$ cat src/rtl/btn_pkg.sv
// Shared definitions for the two-channel button conditioner:
// default debounce length and the per-channel FSM state encoding.
package btn_pkg;

    // 10 ms at 100 MHz
    localparam int DEB_CYCLES_DEF = 1_000_000;

    typedef enum logic {
        ST_STABLE  = 1'b0,
        ST_PENDING = 1'b1
    } deb_state_t;

endpackage

$ cat src/rtl/debounce_ch.sv
// One conditioning channel: 2-flop synchronizer, consecutive-stable debounce
// FSM with counter, and registered rise/fall pulses.
module debounce_ch
    import btn_pkg::*;
#(
    parameter int DEB_CYCLES = DEB_CYCLES_DEF,
    parameter int CNT_W      = $clog2(DEB_CYCLES + 1)
) (
    input  logic CLK,
    input  logic RST_N,
    input  logic x_in,
    output logic x_out,
    output logic x_rise,
    output logic x_fall
);

    logic             sync1;
    logic             sync2;
    deb_state_t       state;
    deb_state_t       state_nxt;
    logic [CNT_W-1:0] cnt;
    logic [CNT_W-1:0] cnt_nxt;
    logic             level;
    logic             level_nxt;

    // NOTE: every output of this block gets a default first, so no path leaves one unassigned and no latch is inferred.
    always_comb begin
        state_nxt = state;
        cnt_nxt   = cnt;
        level_nxt = level;
        case (state)
            ST_STABLE: begin
                cnt_nxt = '0;
                if (sync2 != level) begin
                    // A one-cycle debounce needs no counting phase.
                    if (DEB_CYCLES == 1) begin
                        level_nxt = sync2;
                    end else begin
                        cnt_nxt   = CNT_W'(1);
                        state_nxt = ST_PENDING;
                    end
                end
            end
            ST_PENDING: begin
                if (sync2 == level) begin
                    cnt_nxt   = '0;
                    state_nxt = ST_STABLE;
                end else if (int'(cnt) + 1 < DEB_CYCLES) begin
                    cnt_nxt = cnt + CNT_W'(1);
                end else begin
                    level_nxt = sync2;
                    cnt_nxt   = '0;
                    state_nxt = ST_STABLE;
                end
            end
            default: begin
                cnt_nxt   = '0;
                state_nxt = ST_STABLE;
            end
        endcase
    end

    // NOTE: non-blocking assignments here so every flop samples pre-edge values, which is what makes sync1 -> sync2 a real two-stage chain.
    always_ff @(posedge CLK or negedge RST_N) begin
        if (!RST_N) begin
            sync1  <= 1'b0;
            sync2  <= 1'b0;
            state  <= ST_STABLE;
            cnt    <= '0;
            level  <= 1'b0;
            x_rise <= 1'b0;
            x_fall <= 1'b0;
        end else begin
            sync1  <= x_in;
            sync2  <= sync1;
            state  <= state_nxt;
            cnt    <= cnt_nxt;
            level  <= level_nxt;
            // Pulses are registered alongside level so they line up with the new value.
            x_rise <= level_nxt & ~level;
            x_fall <= ~level_nxt & level;
        end
    end

    assign x_out = level;

endmodule

$ cat src/rtl/btn_debounce2.sv
// Two independent debounced button channels feeding the downstream AND/DFF
// stage; wiring only.
module btn_debounce2
    import btn_pkg::*;
#(
    parameter int DEB_CYCLES = DEB_CYCLES_DEF,
    parameter int CNT_W      = $clog2(DEB_CYCLES + 1)
) (
    input  logic CLK,
    input  logic RST_N,
    input  logic A_IN,
    input  logic B_IN,
    output logic A_OUT,
    output logic B_OUT,
    output logic A_RISE,
    output logic A_FALL,
    output logic B_RISE,
    output logic B_FALL
);

    debounce_ch #(
        .DEB_CYCLES (DEB_CYCLES),
        .CNT_W      (CNT_W)
    ) u_ch_a (
        .CLK    (CLK),
        .RST_N  (RST_N),
        .x_in   (A_IN),
        .x_out  (A_OUT),
        .x_rise (A_RISE),
        .x_fall (A_FALL)
    );

    debounce_ch #(
        .DEB_CYCLES (DEB_CYCLES),
        .CNT_W      (CNT_W)
    ) u_ch_b (
        .CLK    (CLK),
        .RST_N  (RST_N),
        .x_in   (B_IN),
        .x_out  (B_OUT),
        .x_rise (B_RISE),
        .x_fall (B_FALL)
    );

endmodule

$ cat config.mk
export PLATFORM = ihp-sg13g2
export DESIGN_NAME = btn_debounce2
export DESIGN_NICKNAME = d
export VERILOG_FILES = /design/src/rtl/btn_pkg.sv /design/src/rtl/debounce_ch.sv /design/src/rtl/btn_debounce2.sv
export SDC_FILE = /design/constraint.sdc
export NUM_CORES = 1
export LEC_CHECK = 0
export ABC_AREA = 1
export BUFFER_PORTS_ARGS = -buffer_cell sg13g2_buf_2
export CAP_MARGIN = 15
export CORE_ASPECT_RATIO = 0.6
export CORE_MARGIN = 20
export CORE_UTILIZATION = 30
export CTS_BUF_LIST = sg13g2_buf_16
export CTS_CLUSTER_DIAMETER = 200
export DETAILED_ROUTE_END_ITERATION = 16
export MAX_ROUTING_LAYER = Metal4
export PLACE_DENSITY = 0.52
export RECOVER_POWER = 100
export SETUP_SLACK_MARGIN = 0.15
export SLEW_MARGIN = 40
export SYNTH_ARGS = -nofsm -noshare
export SYNTH_HDL_FRONTEND = slang
export SYNTH_SLANG_ARGS = --single-unit
$ cat constraint.sdc
create_clock -name CLK -period 2.1 [get_ports CLK]
set_clock_uncertainty 0.1 [all_clocks]
set_input_delay 0.525 -clock CLK [delete_from_list [all_inputs] [get_ports CLK]]
set_output_delay 0.525 -clock CLK [all_outputs]
set_load 0.02 [all_outputs]
* Word-level counts from Yosys, hierarchy flattened *
Cells that the tools add are included.

storage, ports and cells
  output and inout bits = 6
  register bits after elaboration = 52
  bits of input ports = 4
  logic and storage cells = 56

operators by class
  bitwise gates (word level) = 10
  muxes and demuxes = 22
  equality and inequality tests = 4
  add/sub/neg operators = 4
  order comparisons = 2

operators by type and width
  operator                                              number
  2-to-1 mux 20 bit                                     4
  case mux 20 bit (2 select lines)                      2
  < comparator 32 x 21 -> 1 bit, second input constant  2
  adder 20 x 1 -> 21 bit, second input constant         2
  adder 20 x 1 -> 20 bit, second input constant         2
  2-to-1 mux 1 bit                                      14
  NOT 1 bit                                             6
  bitwise AND 1 bit                                     4
  case mux 1 bit (2 select lines)                       2
  equality test 1 bit                                   2
  != test 1 bit                                         2

* Longest topological paths before layout *
  word-level depth = 7
  gate-level depth with buffers = 19
  depth with buffers taken out = 17

* By module *
A second synthesis with hierarchy kept.

second synthesis, totals
  cell total of the unflattened synthesis = 256
  area total of the unflattened synthesis = 4401.7 um2

by module, submodules not included
  module       times used  cells an instance  sequential area each (um2)  area each (um2)
  debounce_ch  2           128                1273.7                      2200.9

* Worst setup path after synthesis *
No wires, ideal clock.

  kind = register to register
  from = reg u_ch_a.cnt[0]
  to = reg u_ch_a.cnt[18]
  setup slack = 0.189 ns
  arrival time = 1.691 ns
  library setup time = 0.119 ns
  clock period less this slack = 1.911 ns
  data required time = 1.881 ns
  stages on the path, launching flop included = 13
  path buffers = 0
  path through = dfrbpq_1 > nand3_1 > nor2b_2 > nand4_1 > nor3_2 > nand3_1 > nand3b_1 > inv_1 > nand3_1 > nor2b_2 > nand3_1 > xnor2_1 > nor2_2

on the way
  longest elaborated chain between the ends = 5
  elaborated cells between the ends (all ways) = 6
  classes of those cells = add/sub (2); order compare (1); mux (3)

ends and longest elaborated chain
  element                             RTL line           text
  start: declaration                  debounce_ch.sv:21  logic [CNT_W-1:0] cnt;
  start signal: assignment            debounce_ch.sv:77  cnt <= cnt_nxt;
  adder 20 x 1 -> 21 bit              debounce_ch.sv:48  end else if (int'(cnt) + 1 < DEB_CYCLES) begin
  < comparator 32 x 21 -> 1 bit       debounce_ch.sv:48
  2-to-1 mux 20 bit *                 debounce_ch.sv:48
  2-to-1 mux 20 bit *                 debounce_ch.sv:45  if (sync2 == level) begin
  case mux 20 bit (2 select lines) *  debounce_ch.sv:31  case (state)
  net u_ch_a.cnt_nxt[18]              debounce_ch.sv:22  logic [CNT_W-1:0] cnt_nxt;

The timed path passes the listed nets; every way through them passes the cells marked *.

* Final worst setup path *
  from = reg u_ch_b.cnt[0]
  to = reg u_ch_b.cnt[4]

on the way
  longest elaborated chain between the ends = 5
  elaborated cells between the ends (all ways) = 6
  classes of those cells = add/sub (2); order compare (1); mux (3)

ends and longest elaborated chain
  element                             RTL line
  start: declaration                  debounce_ch.sv:21
  start signal: assignment            debounce_ch.sv:77
  adder 20 x 1 -> 21 bit              debounce_ch.sv:48
  < comparator 32 x 21 -> 1 bit       debounce_ch.sv:48
  2-to-1 mux 20 bit *                 debounce_ch.sv:48
  2-to-1 mux 20 bit *                 debounce_ch.sv:45
  case mux 20 bit (2 select lines) *  debounce_ch.sv:31
  net u_ch_b.cnt_nxt[4]               debounce_ch.sv:22

Marks and branches as above.

==> summary.md <==
| Metric | Value |
|---|---|
| Setup crit start kind | `register` |
| Power, Total | `2.33 mW` |
| Max-cap violations | `0` |
| Final core area utilization | `44.1%` |
| Metal4 Use GR | `0.0876%` |
| Metal3 usage | `6.46%` |
| GRT Total Usage | `5.30%` |
| Reg-to-reg endpoint | `u_ch_b.cnt[4]` |
| Arrival time worst endpoint | `2.06 ns` |
| R2R setup slack | `-0.02 ns` |
| Setup slack at placement | `0.0495 ns` |
| Sequential share of the synthesized area | `59.2%` |
| Share of layout cells above drive strength 1 | `21.7%` |
| Final std cells w/o fill | `382` |
| PwrDens | `394 mW/mm²` |
| Final worst slack | `-0.0155 ns` |
| Post-Synthesis Cells | `245` |
| DRC Markers | `0` |
| GP Congestion | `0.563` |
| Final Hold Vio Count | `0` |
| Worst Path Required | `2.04 ns` |
| Clock slew at reported path FFs | `0.02 ns` |
| Failing checks | `negative setup slack` |
| HPWL Detailed | `4.17 mm` |
| Leakage | `504 nW` |
| CTS buffer count | `9` |
| Worst slew pin tran | `0.239 ns` |
| Worst-Skew Late Latency | `0.17 ns` |
| Mapped Area | `0.00431 mm²` |
| WL per Instance | `18.5 µm` |
| Final Critical Period | `2.12 ns` |
| Syn_nets | `249` |
| Status | `finished with violations` |
| Clock sinks | `52` |
| Reg2Reg Depth | `23` |
| Site row count | `23` |
| Kind of critical path | `register to register` |
| # IOs | `10` |
| Final period util | `101%` |
| Hold buffers post-CTS | `0` |
| Reg-to-Reg Start | `u_ch_b.cnt[0]` |
| Worst Setup EP | `u_ch_b.cnt[4]` |
| Grt total ovfl | `0` |
| Clock Path Buffers | `2` |
| Maximum clock frequency | `473 MHz` |
| WL final | `7.09 mm` |
| DRT iter0 DRCs | `78` |
| H-tree Lvls | `3` |
| Setup-failing EPs final | `1` |
| Count of state elements after synthesis | `52` |
| Die area | `0.0258 mm²` |
| GRT Metal2 Usage | `8.96%` |
| Ant. Diodes | `0` |
| Yosys warns | `1` |
| Area Growth Syn to Fin | `37.2%` |
| Final TNS setup | `-0.0155 ns` |
| Die span in y | `133 µm` |
| Placed Cells | `280` |
| TritonCTS clock tree | `done` |
| TAP cells | `0` |
| Total Nets Final | `384` |
| GRT Max-Usage Layer | `Metal2` |
| Initial antenna violation count | `0` |
| Vias in the first global route | `1987` |
| Maximum net fanout on the critical path | `3` |
| Global-route wire length before repair | `11.1 mm` |
| Slew HR | `90.5%` |
| Worst vdd ir | `3.61 mV` |
| Max-fanout violation count | `0` |
| Final antenna-violating net count | `0` |
| RSZ-0062 raised after global routing | `yes` |
| I/O Buffers | `9` |
| Final Max Slew Viols | `0` |
| Pin count of the biggest net entering global routing | `9` |
| Pre-antenna DRT Iters | `4` |
| Worst Setup End Kind | `register` |
| Initial Util | `32.1%` |
| CTS root buf | `buf_16` |
| Library cells used by synthesis | `22` |
| Synthesized area per cell | `17.6 µm²` |
| Hold WC Path Type | `register to register` |
| Chip width | `195 µm` |
| CP startpoint | `u_ch_b.cnt[0]` |
| Via count | `1888` |
| Hold_sp | `u_ch_b.sync1` |
| Core outline area | `0.0134 mm²` |
| Post-DR vias/cell | `4.94` |
## through the flow
stage	instance area, µm²	hold WS, ns
floorplan	4310	0.0836
global placement	4590	0.0842
detailed placement	4590	0.0842
CTS	5540	0.0914
global route	5910	0.0987
finish	5910	0.0909
## kinds of logic (layout without fill, tap and decap cells)
group                  Yosys count  count (layout)  synth area share (%)
buffers and inverters           31             168                  4.97
AND/OR/NAND/NOR                127             127                  25.3
flip-flops                      52              52                  59.2
XOR/XNOR                        25              25                  8.43
AO/OA/AOI/OAI                   10              10                  2.11
## layer usage
metal | vias to the layer above | wire [µm]
Metal3 | 16 | 3110
Metal5 | - | 0
Metal1 | 1075 | -
Metal2 | 797 | 3900
Metal4 | 0 | 75
## synthesized netlist by cell type, drive strengths merged
| master | count | area, µm² |
|---|---|---|
| xnor2 | 18 | 261 |
| nand3 | 14 | 127 |
| nor3 | 7 | 78.0 |
| dfrbpq | 52 | 2550 |
| nand2 | 30 | 221 |
| nor2 | 33 | 247 |
| nand3b | 1 | 12.7 |
| nor2b | 31 | 292 |
| buf | 4 | 67.1 |
| nand2b | 5 | 45.4 |
| inv | 27 | 147 |
| nand4 | 4 | 43.5 |
| and2 | 1 | 9.07 |
| o21ai | 2 | 18.1 |
| a21oi | 8 | 72.6 |
| xor2 | 7 | 102 |
| and4 | 1 | 14.5 |
## flip-flops by register name, summed over array words and instances (netlist names)
| signal | count |
|---|---|
| u_ch_b.x_rise | 1 |
| u_ch_a.x_rise | 1 |
| u_ch_b.state | 1 |
| u_ch_a.sync1 | 1 |
| u_ch_a.state | 1 |
| u_ch_a.x_fall | 1 |
| u_ch_b.x_fall | 1 |
| u_ch_b.sync2 | 1 |
| u_ch_b.cnt | 20 |
| u_ch_b.sync1 | 1 |
| u_ch_a.sync2 | 1 |
| u_ch_a.cnt | 20 |
| u_ch_b.x_out | 1 |
| u_ch_a.x_out | 1 |
## layout make-up
| type | instances | area (µm²) |
|---|---|---|
| Multi-Input combinational cell | 162 | 1660 |
| Inverter | 27 | 149 |
| Sequential cell | 52 | 2550 |
| Clock buffer | 9 | 408 |
| Fill cell | 801 | 7490 |
| Timing Repair Buffer | 128 | 1110 |
| Clock inverter | 4 | 21.8 |
## critical path: stages (launching register included)
cell      delay (ns)
dfrbpq_2        0.18
nand3_1         0.12
buf_1           0.10
buf_1           0.06
buf_2           0.07
buf_2           0.07
buf_1           0.06
buf_1           0.06
buf_1           0.07
buf_1           0.07
buf_2           0.08
buf_2           0.07
buf_1           0.06
buf_1           0.06
buf_1           0.07
buf_1           0.06
buf_1           0.06
buf_1           0.06
buf_1           0.06
buf_1           0.06
buf_2           0.08
o21ai_1         0.09
nor2b_1         0.11
nor2b_1         0.10
## how the worst min path moves through the flow
stage / slack, ns / end / depth (start not counted)
2_1_floorplan: 0.08 / u_ch_a.sync2 / 0
3_3_place_gp: 0.08 / u_ch_a.sync2 / 0
3_5_place_dp: 0.08 / u_ch_b.sync2 / 0
4_1_cts: 0.09 / u_ch_b.sync2 / 0
5_1_grt: 0.1 / u_ch_a.sync2 / 0
6_report: 0.09 / u_ch_b.sync2 / 0
## placed cells by master, fill, tap and decap left out, types with 2 or more instances in the layout
master	Yosys	routed
nand2b_1	5	5
nand3_1	14	14
inv_1	27	30
nor2b_1	28	25
buf_2	0	25
nand2_1	29	19
nor3_1	5	4
buf_16	0	11
nor2_2	2	16
dfrbpq_1	52	49
xor2_1	7	7
o21ai_1	2	2
nor3_2	2	3
xnor2_1	18	18
nor2b_2	3	6
nor2_1	31	17
nand4_1	4	4
buf_1	0	96
nand2_2	1	11
a21oi_1	8	6
a21oi_2	0	2
buf_8	1	3
dfrbpq_2	0	3
buf_4	3	2
## power breakdown
part | total, mW | internal (mW) | switching (mW)
clock | 0.918 | 0.628 | 0.290
sequential | 1.35 | 1.35 | 0.00393
combinational | 0.0582 | 0.0272 | 0.0310
total | 2.33 | 2.00 | 0.324
## repair_timing
action,4_1_cts,5_1_grt
gates cloned,0,0
setup buffers,67,22
pin swaps,10,16
resized for setup,14,53
endpoints found under the setup margin,35,48
No activity file was read; power rests on OpenSTA's default activity.
